**src/rtl/epoch_counter.sv**
```systemverilog
// ---------------------------------------------------------------------------
// epoch_counter
//
// Divides the 1 ms code-epoch strobe into navigation-bit and subframe
// boundaries. An epoch-within-bit counter and a bit-within-subframe counter
// free-run on every epoch strobe. Bit-sync logic aligns them with a load.
// Bit and subframe strobes reach the data demodulator only while synced.
// A watchdog drops sync if the epoch strobe goes quiet for too long.
//
// Ports:
//   clk              system clock
//   reset            asynchronous, active-low reset
//   epoch_in         single-cycle code-epoch strobe
//   load             single-cycle alignment request
//   load_epoch       epoch index to load
//   load_bit         bit index to load
//   clear            synchronous drop-to-unsynced
//   synced           high while in the SYNCED state
//   epoch_count      current epoch index within the bit
//   bit_count        current bit index within the subframe
//   bit_strobe       one-cycle pulse at a bit boundary (synced only)
//   subframe_strobe  one-cycle pulse at a subframe boundary (synced only)
//   timeout          one-cycle pulse when the watchdog drops sync
//   load_err         one-cycle pulse when a load request is rejected
// ---------------------------------------------------------------------------
module epoch_counter #(
    parameter int EPOCHS_PER_BIT    = 20,
    parameter int BITS_PER_SUBFRAME = 300,
    parameter int EPOCH_W           = 5,
    parameter int BIT_W             = 9,
    parameter int TIMEOUT_CYCLES    = 32768,
    parameter int WD_W              = 16
) (
    input  logic               clk,
    input  logic               reset,
    input  logic               epoch_in,
    input  logic               load,
    input  logic [EPOCH_W-1:0] load_epoch,
    input  logic [BIT_W-1:0]   load_bit,
    input  logic               clear,
    output logic               synced,
    output logic [EPOCH_W-1:0] epoch_count,
    output logic [BIT_W-1:0]   bit_count,
    output logic               bit_strobe,
    output logic               subframe_strobe,
    output logic               timeout,
    output logic               load_err
);

    typedef enum logic {
        UNSYNCED = 1'b0,
        SYNCED   = 1'b1
    } state_t;

    localparam logic [EPOCH_W-1:0] EPOCH_LAST = EPOCH_W'(EPOCHS_PER_BIT - 1);
    localparam logic [BIT_W-1:0]   BIT_LAST   = BIT_W'(BITS_PER_SUBFRAME - 1);
    localparam logic [WD_W-1:0]    WD_MAX     = WD_W'(TIMEOUT_CYCLES);

    state_t             state;
    state_t             state_next;
    logic [EPOCH_W-1:0] epoch_next;
    logic [BIT_W-1:0]   bit_next;
    logic [WD_W-1:0]    wd;
    logic [WD_W-1:0]    wd_next;
    logic               bit_strobe_next;
    logic               subframe_strobe_next;
    logic               timeout_next;
    logic               load_err_next;
    logic               load_ok;
    logic               epoch_wrap;
    logic               bit_wrap;

    assign load_ok    = (load_epoch <= EPOCH_LAST) && (load_bit <= BIT_LAST);
    assign epoch_wrap = (epoch_count == EPOCH_LAST);
    assign bit_wrap   = (bit_count == BIT_LAST);
    assign synced     = (state == SYNCED);

    // Next-state logic. Priority is clear, then load, then epoch_in. A load
    // request (accepted or rejected) consumes the epoch strobe of its cycle.
    // Any path that restarts the watchdog sets wd_next to zero, so the
    // timeout test at the end can only fire on a genuinely idle cycle.
    always_comb begin
        state_next           = state;
        epoch_next           = epoch_count;
        bit_next             = bit_count;
        wd_next              = (wd == WD_MAX) ? wd : wd + WD_W'(1);
        bit_strobe_next      = 1'b0;
        subframe_strobe_next = 1'b0;
        timeout_next         = 1'b0;
        load_err_next        = 1'b0;

        if (clear) begin
            state_next = UNSYNCED;
            epoch_next = '0;
            bit_next   = '0;
            wd_next    = '0;
        end else if (load) begin
            if (load_ok) begin
                state_next = SYNCED;
                epoch_next = load_epoch;
                bit_next   = load_bit;
                wd_next    = '0;
            end else begin
                load_err_next = 1'b1;
            end
        end else if (epoch_in) begin
            wd_next = '0;
            if (epoch_wrap) begin
                epoch_next = '0;
                bit_next   = bit_wrap ? '0 : bit_count + BIT_W'(1);
                if (state == SYNCED) begin
                    bit_strobe_next      = 1'b1;
                    subframe_strobe_next = bit_wrap;
                end
            end else begin
                epoch_next = epoch_count + EPOCH_W'(1);
            end
        end

        // The watchdog only drops sync on the cycle it first saturates; once
        // unsynced it stays parked at the limit without further pulses.
        if ((state == SYNCED) && (wd != WD_MAX) && (wd_next == WD_MAX)) begin
            state_next   = UNSYNCED;
            timeout_next = 1'b1;
        end
    end

    // State, counters, watchdog and the registered pulse outputs.
    always_ff @(posedge clk or negedge reset) begin
        if (!reset) begin
            state           <= UNSYNCED;
            epoch_count     <= '0;
            bit_count       <= '0;
            wd              <= '0;
            bit_strobe      <= 1'b0;
            subframe_strobe <= 1'b0;
            timeout         <= 1'b0;
            load_err        <= 1'b0;
        end else begin
            state           <= state_next;
            epoch_count     <= epoch_next;
            bit_count       <= bit_next;
            wd              <= wd_next;
            bit_strobe      <= bit_strobe_next;
            subframe_strobe <= subframe_strobe_next;
            timeout         <= timeout_next;
            load_err        <= load_err_next;
        end
    end

endmodule

```
**config.mk**
```make
export PLATFORM = ihp-sg13g2
export DESIGN_NAME = epoch_counter
export DESIGN_NICKNAME = d
export VERILOG_FILES = /design/src/rtl/epoch_counter.sv
export SDC_FILE = /design/constraint.sdc
export NUM_CORES = 1
export LEC_CHECK = 0
export ABC_AREA = 1
export CORE_ASPECT_RATIO = 0.8
export CORE_MARGIN = 20
export CORE_UTILIZATION = 40
export CTS_CLUSTER_DIAMETER = 30
export CTS_CLUSTER_SIZE = 5
export DETAILED_ROUTE_END_ITERATION = 10
export DONT_BUFFER_PORTS = 1
export SYNTH_ARGS = -nofsm -noshare
export SYNTH_HDL_FRONTEND = slang
export SYNTH_SLANG_ARGS = --single-unit
```
**constraint.sdc**
```tcl
create_clock -name clk -period 3.3 [get_ports clk]
set_clock_uncertainty 0.1 [all_clocks]
set_input_delay 0.66 -clock clk [delete_from_list [all_inputs] [get_ports clk]]
set_output_delay 0.66 -clock clk [all_outputs]
set_load 0.01 [all_outputs]
```
======== Yosys cells after proc, flatten, opt, wreduce, memory -nomap -nowiden ========
Index checks and enable logic that the tools add are counted.
storage, ports and cells
  bits in registers ....................... 35
  input port bits ......................... 19
  output and inout port bits .............. 19
  word-level logic and storage cells ...... 63
cells by class
  add/subtract/negate cells ............... 3
  $lt $le $gt $ge ......................... 2
  eq/ne operators ......................... 6
  mux-type cells .......................... 34
  reduce and logical (&&, ||, !) cells .... 10
operators with widths
  kind                   count
  $mux 16                5
  $mux 9                 6
  $eq 16x16->1 const B   2
  $mux 5                 5
  $mux 1                 18
  $add 16x1->16 const B  1
  $ne 16x16->1 const B   1
  $reduce_bool 3->1      4
  $add 9x1->9 const B    1
  $eq 9x9->1 const B     1
  $le 9x9->1 const B     1
  $add 5x1->5 const B    1
  $eq 5x5->1 const B     1
  $le 5x5->1 const B     1
  $reduce_and 2->1       2
  $logic_and 1x1->1      3
  $ne 3x1->1 const B     1
  $reduce_and 3->1       1

======== Depth between registers and ports, before layout ========
Gate-level depths: netlist of run 1.
  depth in word-level cells ............... 9
  mapped depth ............................ 15

======== Worst setup path after synthesis of run 1 ========
OpenSTA, ideal clock, no wires.
  kind .................................... input -> register
  from .................................... in load_bit[2]
  to ...................................... reg bit_count[5]
  library setup time ...................... 0.124 ns
  arrival ................................. 1.716 ns
  required time ........................... 3.076 ns
  path slack .............................. 1.359 ns
  cell stages on the path ................. 11
  path buffers ............................ 2
  cells stage by stage .................... a21oi_1 -> o21ai_1 -> nand2_1 -> nand2_1 -> nand2_1 -> nand2_1 -> buf_1 -> nor2_1 -> buf_1 -> nor2_1 -> a21oi_1
on the way
  cells in the longest elaborated chain, start to end .. 4
ends and longest elaborated chain
  what                               RTL line  source
  from (decl)                        39        input logic [BIT_W-1:0] load_bit,
  $le 9x9->1                         73        assign load_ok = (load_epoch <= EPOCH_LAST) && (load_bit <= BIT_LAST);
  $logic_and 1x1->1                  73
  $ne 3x1->1 (no source line)        -
  $reduce_and 3->1 (no source line)  -
  to (signal assigned)               142       bit_count <= bit_next;
  to (decl)                          43        output logic [BIT_W-1:0] bit_count,
Every way passes these cells.
A chain may end at the register's enable or synchronous reset.

======== Final worst setup path of run 1 ========
  from .................................... in load_bit[2]
  to ...................................... reg timeout
on the way
  cells in the longest elaborated chain, start to end .. 8
ends and longest elaborated chain
  what                    RTL line  source
  $le 9x9->1              73
  $logic_and 1x1->1       73
  $mux 16                 98        if (load_ok) begin
  $mux 16                 97        end else if (load) begin
  $mux 16                 92        if (clear) begin
  $eq 16x16->1            122       if ((state == SYNCED) && (wd != WD_MAX) && (wd_next == WD_MAX)) begin
  $logic_and 1x1->1       122
  $mux 1                  122
  named net timeout_next  67        logic timeout_next;
  to (signal assigned)    146       timeout <= timeout_next;
  to (decl)               46        output logic timeout,
The timed path passes the listed nets, and every way through them passes these cells.

==> results.sh, run 1 <==
export IMPL_worst_slew_pin_slew_ps=364
export IMPL_htree_levels=3
export IMPL_drv_fanout=0
export IMPL_reg2reg_from="wd[0]"
export IMPL_port_buffers=0
export IMPL_dp_slack_ps=1060
export IMPL_path_max_fanout=8
export IMPL_synth_common_cells="inv_1, nand2_1, nor2_1, dfrbpq_1, a21oi_1"
export IMPL_syn_area_per_cell_sq_um=13.6
export IMPL_finalWorstSetupSlack_ps=1310
export IMPL_whs_ps=246
export IMPL_vias=1667
export IMPL_drtPass1Iterations=4
export IMPL_finish_net_count=293
export IMPL_r2r_end="timeout"
export IMPL_routed_wl_metal4_um=47
export IMPL_drive_gt1_share_pct=5.42
export IMPL_cts_resized=0
export IMPL_synth_mux_area_share_pct=0
export IMPL_ir_drop_mv=1.48
export IMPL_synth_cells=260
export IMPL_fmaxAchievable_mhz=501
export IMPL_rrSetupSlack_ps=1350
export IMPL_setup_viol=0
export IMPL_rr_worst_depth=10
export IMPL_hold_path_class="reg -> reg"
export IMPL_clock_sinks=35
export IMPL_hpwl_um=5210
export IMPL_die_h_um=124
export IMPL_grt_use_total_pct=5.33
export IMPL_tapCellCount=0
export IMPL_synthSimpleGateAreaFrac_pct=30.1
export IMPL_critPathRequiredTime_ps=3290
export IMPL_wl_per_cell_um=23.9
export IMPL_postCtsSetupRepairBufs=0
export IMPL_fin_crit_ps=1990
export IMPL_status="finished, final reports clean"
export IMPL_crit_path_end_kind="flop"
export IMPL_cts_root_buf="buf_4"
export IMPL_route_final_wire_length_um=6630
export IMPL_synth_comb_area_leader="simple AND/OR/NAND/NOR gates"
export IMPL_dieArea_sq_um=18000
export IMPL_grt_overflow_total=0
export IMPL_arrival_ps=1990
export IMPL_syn_nets=279
export IMPL_fin_crit_sh_pct=60.4
export IMPL_clk_pin_slew_ps=40
export IMPL_start_kind="primary input"
export IMPL_slew_viol_final=0
export IMPL_p_leak_nw=298
export IMPL_tns_ps=0
export IMPL_cts_made_buffers=9
export IMPL_cp_num_buf_inv=1
export IMPL_synth_most_common_cell="inv_1"
export IMPL_crit_type="in -> reg"
export IMPL_path_depth=14
export IMPL_metal3_length_um=3290
export IMPL_worstSetupStartpoint="load_bit[2]"
export IMPL_ant_nets=0
export IMPL_endpoint="timeout"
export IMPL_synth_seq_cells=35
export IMPL_n_antenna_cell=0
export IMPL_max_cap_violations=0
export IMPL_wl_metal2_um=3290
export IMPL_start_util_pct=42.5
export IMPL_drt_initial_drc_count=92
export IMPL_cts_hold_buf=0
export IMPL_crit_family="simple AND/OR/NAND/NOR gates"
export IMPL_power_total_mw=0.907
export IMPL_core_sq_um=8310
export IMPL_antenna_found_initial=0
export IMPL_crit_chain="a21oi_1, o21ai_1, nand2_1, nand2_1, nand2_1, nand2_1, buf_1, nand2_1, nand3_1, nor2_1, nand2_1, nor2_1, nand3_1, nor3_1"
export IMPL_gp_congestion=0.517
export IMPL_synth_top_cell_area_share_pct=48.6
export IMPL_synthFlopType="dfrbpq_1"
export IMPL_io_pins=38
export IMPL_syn2layout_area_growth_pct=5.09
export IMPL_drcViolationCount=0
export IMPL_viasPerCell=6.02
export IMPL_finalHoldViolations=0
export IMPL_die_w_um=145
export IMPL_cp_slowest_stage_delay_ps=200
export IMPL_max_slew_margin_pct=85.5
export IMPL_synth_area_top_cells="dfrbpq_1, nand2_1, inv_1, nor2_1, a21oi_1"
export IMPL_ys_seq_area_share_pct=48.6
export IMPL_synth_distinct_cells=21
export IMPL_rsz0062_at_grt="false"
export IMPL_synth_xor_area_share_pct=2.06
export IMPL_clock_latency_ps=230
export IMPL_synth_area_leader_cell="dfrbpq_1"
export IMPL_critical_path_most_common_cell="nand2_1"
export IMPL_grt_max_degree=36
export IMPL_grt_pass1_vias=1703
export IMPL_clk_path_buf_depth=2
export IMPL_yosysWarnings=1
export IMPL_slowest_stage="buf_1"
export IMPL_grt_pass1_wl_um=10700
export IMPL_synth_compound_area_share_pct=10.6
export IMPL_p_per_area_nw_per_um2=245
export IMPL_syn_area_sq_um=3530
export IMPL_cts_tree="done"
export IMPL_rows=21
-- layer usage --
| metal | part of all wire (%) | up-vias | track usage (%) |
|---|---|---|---|
| Metal2 | 50 | 768 | 12.2 |
| Metal1 | - | 888 | - |
| Metal5 | 0 | - | 0 |
| Metal4 | 0.71 | 0 | 0.129 |
| Metal3 | 50 | 11 | 9.29 |
-- sequential cells by signal, indices dropped and copies added, names as in the netlist --
signal / count
wd: 16
bit_count: 9
epoch_count: 5
bit_strobe: 1
load_err: 1
subframe_strobe: 1
synced: 1
timeout: 1
-- cells in the final DEF, fill, tap and decap left out, types with 9 or more instances in the layout --
cell,count
inv_1,56
nand2_1,44
nor2_1,38
dfrbpq_1,35
a21oi_1,16
nand3_1,14
a22oi_1,11
o21ai_1,9
buf_4,9
-- final cells by class --
class | count | area, sq um
Timing Repair Buffer | 7 | 50.8
Fill cell | 522 | 4600
Multi-Input combinational cell | 170 | 1510
Clock inverter | 5 | 27.2
Sequential cell | 35 | 1710
Clock buffer | 9 | 131
Inverter | 51 | 278
-- how the worst min path moves through the flow --
stage,start,endpoint,slack [ps],cells after the start
floorplan,synced,bit_strobe,200,2
global placement,wd[10],wd[10],230,2
detailed placement,wd[9],wd[9],230,2
CTS,wd[9],wd[9],250,2
global route,wd[9],wd[9],260,2
finish,wd[10],wd[10],250,2
-- power by group --
group	switching [mW]	total [mW]	internal (mW)
Combinational	0.0430	0.0697	0.0267
Clock	0.101	0.205	0.104
Sequential	0.0254	0.632	0.607
-- worst register-to-register path, stage delays in order (launching register included) --
cell and delay, ps:
dfrbpq_1 200, nand2_2 90, nor3_2 130, nand4_1 310, nor3_2 150, nand4_1 260
nor3_2 150, nand2_2 80, nand2_1 50, nand3_1 150, nor3_1 140
-- cell families (layout without fill, tap and decap cells) --
family          after synthesis  in the layout
flops                        35             35
xor+xnor                      5              5
simple gates                127            127
compound gates               38             38
buf+inv                      55             72
-- per-stage QoR --
stage	instance area [sq um]	std cells	util (%)
global placement	3550	263	42.7
detailed placement	3550	263	42.7
global route	3710	277	44.6
floorplan	3530	260	-
CTS	3710	277	44.6
finish	3710	277	44.6
No activity file was read; power rests on OpenSTA's default activity.
==> inputs of run 2 (changes only) <==
--- a/config.mk
+++ b/config.mk
@@ -5,7 +5,7 @@
 export SDC_FILE = /design/constraint.sdc
 export NUM_CORES = 1
 export LEC_CHECK = 0
-export ABC_AREA = 1
+export ABC_AREA = 0
 export CORE_ASPECT_RATIO = 0.8
 export CORE_MARGIN = 20
 export CORE_UTILIZATION = 40
==> constraint.sdc (replaced) <==
create_clock -name clk -period 1.8 [get_ports clk]
set_clock_uncertainty 0.1 [all_clocks]
set_input_delay 0.36 -clock clk [delete_from_list [all_inputs] [get_ports clk]]
set_output_delay 0.36 -clock clk [all_outputs]
set_load 0.01 [all_outputs]
==> results.sh, run 2 <==
export IMPL_status="finished, final reports clean"
export IMPL_worst_slew_pin_slew_ps=478
export IMPL_cp_slowest_stage_delay_ps=420
export IMPL_hp_start="clear"
export IMPL_multi_input_area_sq_um=1840
export IMPL_crit_chain="nand3b_1, nand2b_2, a221oi_1, buf_1, nand3_1, nand4_1"
export IMPL_mostFrequentLayoutCells="dfrbpq_1, nor2_1, nand2_1, nand3_1"
export IMPL_drtPass1Iterations=4
export IMPL_slowest_stage="a221oi_1"
export IMPL_rrSetupSlack_ps=150
export IMPL_finalHoldViolations=0
export IMPL_final_cell_area_sq_um=3860
export IMPL_cts_root_buf="buf_4"
export IMPL_tapCellCount=0
export IMPL_fill_cells=555
export IMPL_ir_drop_mv=3.75
export IMPL_drt_initial_drc_count=75
export IMPL_seqCellArea_sq_um=1710
export IMPL_crit_type="reg -> reg"
export IMPL_die_w_um=148
export IMPL_syn2layout_area_growth_pct=3.46
export IMPL_tns_ps=0
export IMPL_fmaxAchievable_mhz=608
export IMPL_cts_hold_buf=0
export IMPL_path_max_fanout=7
export IMPL_viasPerCell=6.78
export IMPL_core_sq_um=8940
export IMPL_rr_worst_depth=6
export IMPL_rsz0062_at_grt="false"
export IMPL_critPathRequiredTime_ps=1810
export IMPL_gp_congestion=0.515
export IMPL_cp_num_buf_inv=1
export IMPL_hpwl_um=5260
export IMPL_synthFlopType="dfrbpq_1"
export IMPL_synth_common_cells="dfrbpq_1, nor2_1, nand2_1, nand3_1, o21ai_1"
export IMPL_cts_tree="done"
export IMPL_place_area_sq_um=3700
export IMPL_drcViolationCount=0
export IMPL_synth_cells=237
export IMPL_finish_net_count=268
export IMPL_cts_made_buffers=9
export IMPL_crit_family="simple AND/OR/NAND/NOR gates"
export IMPL_setup_viol=0
export IMPL_clock_sinks=35
export IMPL_start_kind="flop"
export IMPL_p_leak_nw=328
export IMPL_synth_comb_area_leader="simple AND/OR/NAND/NOR gates"
export IMPL_routed_wl_metal4_um=31
export IMPL_clk_pin_slew_ps=40
export IMPL_synth_mux_area_share_pct=0.487
export IMPL_dieArea_sq_um=18700
export IMPL_fin_crit_sh_pct=91.4
export IMPL_drv_fanout=0
export IMPL_start_util_pct=41.7
export IMPL_synth_area_leader_cell="dfrbpq_1"
export IMPL_antenna_found_initial=0
export IMPL_p_per_area_nw_per_um2=428
export IMPL_grt_max_degree=36
export IMPL_r2r_end="bit_count[4]"
export IMPL_max_slew_margin_pct=80.9
export IMPL_arrival_ps=1650
export IMPL_synth_most_common_cell="dfrbpq_1"
export IMPL_synth_compound_area_share_pct=11.1
export IMPL_htree_levels=3
export IMPL_crit_path_end_kind="flop"
export IMPL_ys_seq_area_share_pct=46.0
export IMPL_synth_area_top_cells="dfrbpq_1, nor2_1, nand3_1, o21ai_1, xnor2_1"
export IMPL_syn_area_sq_um=3730
export IMPL_synth_top_cell_area_share_pct=46.0
export IMPL_rows=22
export IMPL_grt_pass1_wl_um=11600
export IMPL_metal3_length_um=3430
export IMPL_wl_metal2_um=3660
export IMPL_route_final_wire_length_um=7120
export IMPL_clock_latency_ps=230
export IMPL_largest_register_ffs=16
export IMPL_fin_crit_ps=1650
export IMPL_syn_nets=256
export IMPL_ant_nets=0
export IMPL_n_antenna_cell=0
export IMPL_layout_commonest_cell="dfrbpq_1"
export IMPL_largest_register="wd"
export IMPL_synthSimpleGateAreaFrac_pct=31.0
export IMPL_drive_gt1_share_pct=7.94
export IMPL_die_h_um=126
export IMPL_synth_seq_cells=35
export IMPL_wl_per_cell_um=28.3
export IMPL_max_cap_violations=0
export IMPL_top_regs="wd (16), bit_count (9), epoch_count (5)"
export IMPL_vias=1708
export IMPL_grt_overflow_total=0
export IMPL_clk_path_buf_depth=2
export IMPL_whs_path_depth=1
export IMPL_syn_area_per_cell_sq_um=15.7
export IMPL_grt_pass1_vias=1786
export IMPL_reg2reg_from="epoch_count[1]"
export IMPL_cts_resized=0
export IMPL_grt_use_total_pct=5.63
export IMPL_hold_path_class="in -> reg"
export IMPL_min_to="synced"
export IMPL_synth_xor_area_share_pct=6.62
export IMPL_postCtsSetupRepairBufs=0
export IMPL_io_pins=38
export IMPL_yosysWarnings=1
export IMPL_synth_distinct_cells=36
export IMPL_port_buffers=0
export IMPL_slew_viol_final=0
## run 2: stage by stage
step	power (mW)	utilization, %	instances	setup slack [ps]	hold slack, ps
2_1_floorplan	1.25	-	237	459	174
3_3_place_gp	1.28	41.4	238	246	202
3_5_place_dp	1.28	41.4	238	160	204
4_1_cts	1.66	43.1	252	168	85.6
5_1_grt	1.71	43.1	252	39.2	77.8
6_report	1.65	43.1	252	154	90.2
## run 2: worst max-delay path by stage
stage	endpoint	depth (start not counted)	slack [ps]	from
global placement	bit_count[6]	6	250	load_epoch[2]
detailed placement	bit_count[4]	6	160	load_epoch[2]
CTS	bit_count[4]	6	170	epoch_count[1]
floorplan	bit_count[7]	7	460	clear
finish	bit_count[4]	6	150	epoch_count[1]
global route	bit_count[4]	6	40	epoch_count[1]
## run 2: power breakdown
| group | internal [mW] | switching [mW] | total [mW] |
|---|---|---|---|
| sequential | 1.11 | 0.0521 | 1.16 |
| combinational | 0.0506 | 0.0598 | 0.110 |
| clock | 0.191 | 0.187 | 0.379 |
| total | 1.35 | 0.299 | 1.65 |
## run 2: kinds of logic after synthesis
| family | Yosys count |
|---|---|
| flops | 35 |
| simple gates | 122 |
| compound gates | 40 |
| buf+inv | 22 |
| xor+xnor | 17 |
| mux | 1 |
## run 2: area by class of cell
cell class / instances / area share [%]
multi-input combinational: 180 / 47.6
sequential: 35 / 44.5
clock buffer: 9 / 3.39
timing repair buffer: 10 / 1.93
inverter: 13 / 1.88
clock inverter: 5 / 0.706
## run 2: metal layers
layer | track usage [%] | up-vias | share of wire, %
Metal1 | - | 884 | -
Metal2 | 13.5 | 808 | 51
Metal3 | 9.49 | 16 | 48
Metal4 | 0 | 0 | 0.44
Metal5 | 0 | - | 0
## run 2: worst reg2reg max path, stage by stage (launching register included)
cell and delay (ps):
dfrbpq_1 280, nand3b_1 150, nand2b_2 180, a221oi_1 420
buf_1 210, nand3_1 120, nand4_1 70
==> inputs of run 3 (changes only) <==
--- a/config.mk
+++ b/config.mk
@@ -13,6 +13,8 @@
 export CTS_CLUSTER_SIZE = 5
 export DETAILED_ROUTE_END_ITERATION = 10
 export DONT_BUFFER_PORTS = 1
+export MAX_ROUTING_LAYER = Metal4
+export SETUP_SLACK_MARGIN = 0.2
 export SYNTH_ARGS = -nofsm -noshare
 export SYNTH_HDL_FRONTEND = slang
 export SYNTH_SLANG_ARGS = --single-unit
==> results.sh, run 3 (same netlist as run 2, synthesis figures left out) <==
export IMPL_fin_crit_ps=1450
export IMPL_antenna_found_initial=0
export IMPL_power_total_mw=1.65
export IMPL_tns_ps=0
export IMPL_clock_latency_ps=230
export IMPL_cts_hold_buf=0
export IMPL_cts_made_buffers=9
export IMPL_grt_pass1_wl_um=11600
export IMPL_finalHoldViolations=0
export IMPL_status="finished, final reports clean"
export IMPL_worst_slew_pin_slew_ps=223
export IMPL_seqCellArea_sq_um=1710
export IMPL_dp_slack_ps=160
export IMPL_crit_type="reg -> reg"
export IMPL_hold_path_class="in -> reg"
export IMPL_max_slew_margin_pct=91.1
export IMPL_htree_levels=3
export IMPL_layout_cells_non_filler=253
export IMPL_finalWorstSetupSlack_ps=347
export IMPL_place_area_sq_um=3700
export IMPL_wl_metal2_um=3640
export IMPL_start_kind="flop"
export IMPL_p_leak_nw=328
export IMPL_viasPerCell=6.66
export IMPL_rr_worst_depth=7
export IMPL_cts_tree="done"
export IMPL_setup_viol=0
export IMPL_cts_resized=0
export IMPL_rrSetupSlack_ps=350
export IMPL_metal3_length_um=3450
export IMPL_slowest_stage="dfrbpq_1"
export IMPL_drive_gt1_share_pct=8.30
export IMPL_fill_cells=554
export IMPL_fmaxAchievable_mhz=688
export IMPL_wl_per_cell_um=28.2
export IMPL_grt_pass1_vias=1808
export IMPL_drtPass1Iterations=4
export IMPL_vias=1685
export IMPL_rsz0062_at_grt="false"
export IMPL_multi_input_area_sq_um=1840
export IMPL_max_cap_violations=0
export IMPL_routed_wl_metal4_um=39
export IMPL_tapCellCount=0
export IMPL_p_per_area_nw_per_um2=427
export IMPL_slew_viol_final=0
export IMPL_crit_chain="nand3b_1, nand2b_2, a221oi_1, buf_2, buf_1, nand3_1, nand4_1"
export IMPL_drv_fanout=0
export IMPL_critPathRequiredTime_ps=1810
export IMPL_syn2layout_area_growth_pct=3.70
export IMPL_die_w_um=148
export IMPL_clk_pin_slew_ps=40
export IMPL_finish_net_count=269
export IMPL_grt_overflow_total=0
export IMPL_route_final_wire_length_um=7130
export IMPL_ir_drop_mv=3.75
export IMPL_rows=22
export IMPL_hpwl_um=5260
export IMPL_io_pins=38
export IMPL_arrival_ps=1460
export IMPL_largest_register_ffs=16
export IMPL_ant_nets=0
export IMPL_port_buffers=0
export IMPL_crit_path_end_kind="flop"
export IMPL_grt_max_degree=36
export IMPL_n_antenna_cell=0
export IMPL_cts_root_buf="buf_4"
export IMPL_r2r_end="bit_count[4]"
export IMPL_reg2reg_from="epoch_count[1]"
export IMPL_hp_start="clear"
export IMPL_die_h_um=126
export IMPL_clock_sinks=35
export IMPL_fin_crit_sh_pct=80.7
export IMPL_layout_commonest_cell="dfrbpq_1"
export IMPL_drt_initial_drc_count=77
export IMPL_dpl_cell_count=238
export IMPL_top_regs="wd (16), bit_count (9), epoch_count (5)"
export IMPL_grt_use_total_pct=7.88
export IMPL_gp_congestion=0.638
export IMPL_final_cell_area_sq_um=3860
export IMPL_drcViolationCount=0
export IMPL_mostFrequentLayoutCells="dfrbpq_1, nor2_1, nand2_1, nand3_1"
export IMPL_dieArea_sq_um=18700
export IMPL_endpoint="bit_count[4]"
export IMPL_clk_path_buf_depth=2
export IMPL_cp_slowest_stage_delay_ps=280
export IMPL_largest_register="wd"
export IMPL_core_sq_um=8940
export IMPL_path_max_fanout=7
export IMPL_worstSetupStartpoint="epoch_count[1]"
export IMPL_start_util_pct=41.7
## run 3: metal layers
metal	GRT usage, %	vias up	part of all wire (%)
Metal1	-	887	-
Metal3	9.78	20	48
Metal5	-	-	0
Metal4	0	0	0.55
Metal2	13.2	778	51
## run 3: worst min-delay path by stage
stage              to  slack [ps]  depth (start not counted)
2_1_floorplan   wd[0]         170                          1
3_3_place_gp    wd[0]         200                          1
3_5_place_dp    wd[0]         200                          1
4_1_cts        synced          90                          1
5_1_grt        synced          80                          1
6_report       synced          90                          1
## run 3: power by group
part	total [mW]	internal [mW]	switching, mW
combinational	0.111	0.0514	0.0598
sequential	1.16	1.11	0.0526
clock	0.377	0.191	0.186
total	1.65	1.35	0.298
## run 3: cell type report
class | count | share of cell area (%)
clock inverters | 5 | 0.704
inverters | 13 | 1.88
flip-flops and latches | 35 | 44.4
clock buffers | 9 | 3.38
repair buffers | 11 | 2.16
multi-input cells | 180 | 47.5
## run 3: critical path, delay by kind of cell, from the launching register on
family,cells,cell delay (ps)
buffers and inverters,2,280
AND/OR/NAND/NOR,4,520
flip-flops,1,280
AO/OA/AOI/OAI,1,150
## run 3: metrics by stage
stage | utilization (%) | hold WS, ps
global route | 43.2 | 77.4
detailed placement | 41.4 | 204
CTS | 43.2 | 85.6
global placement | 41.4 | 202
finish | 43.2 | 92.0
floorplan | - | 174
## run 3: repair_timing
item                                    4_1_cts  5_1_grt
endpoints found under the setup margin        4        1
pin swaps                                     1        1
hold endpoints to repair                      0        0
setup buffers                                 1        0
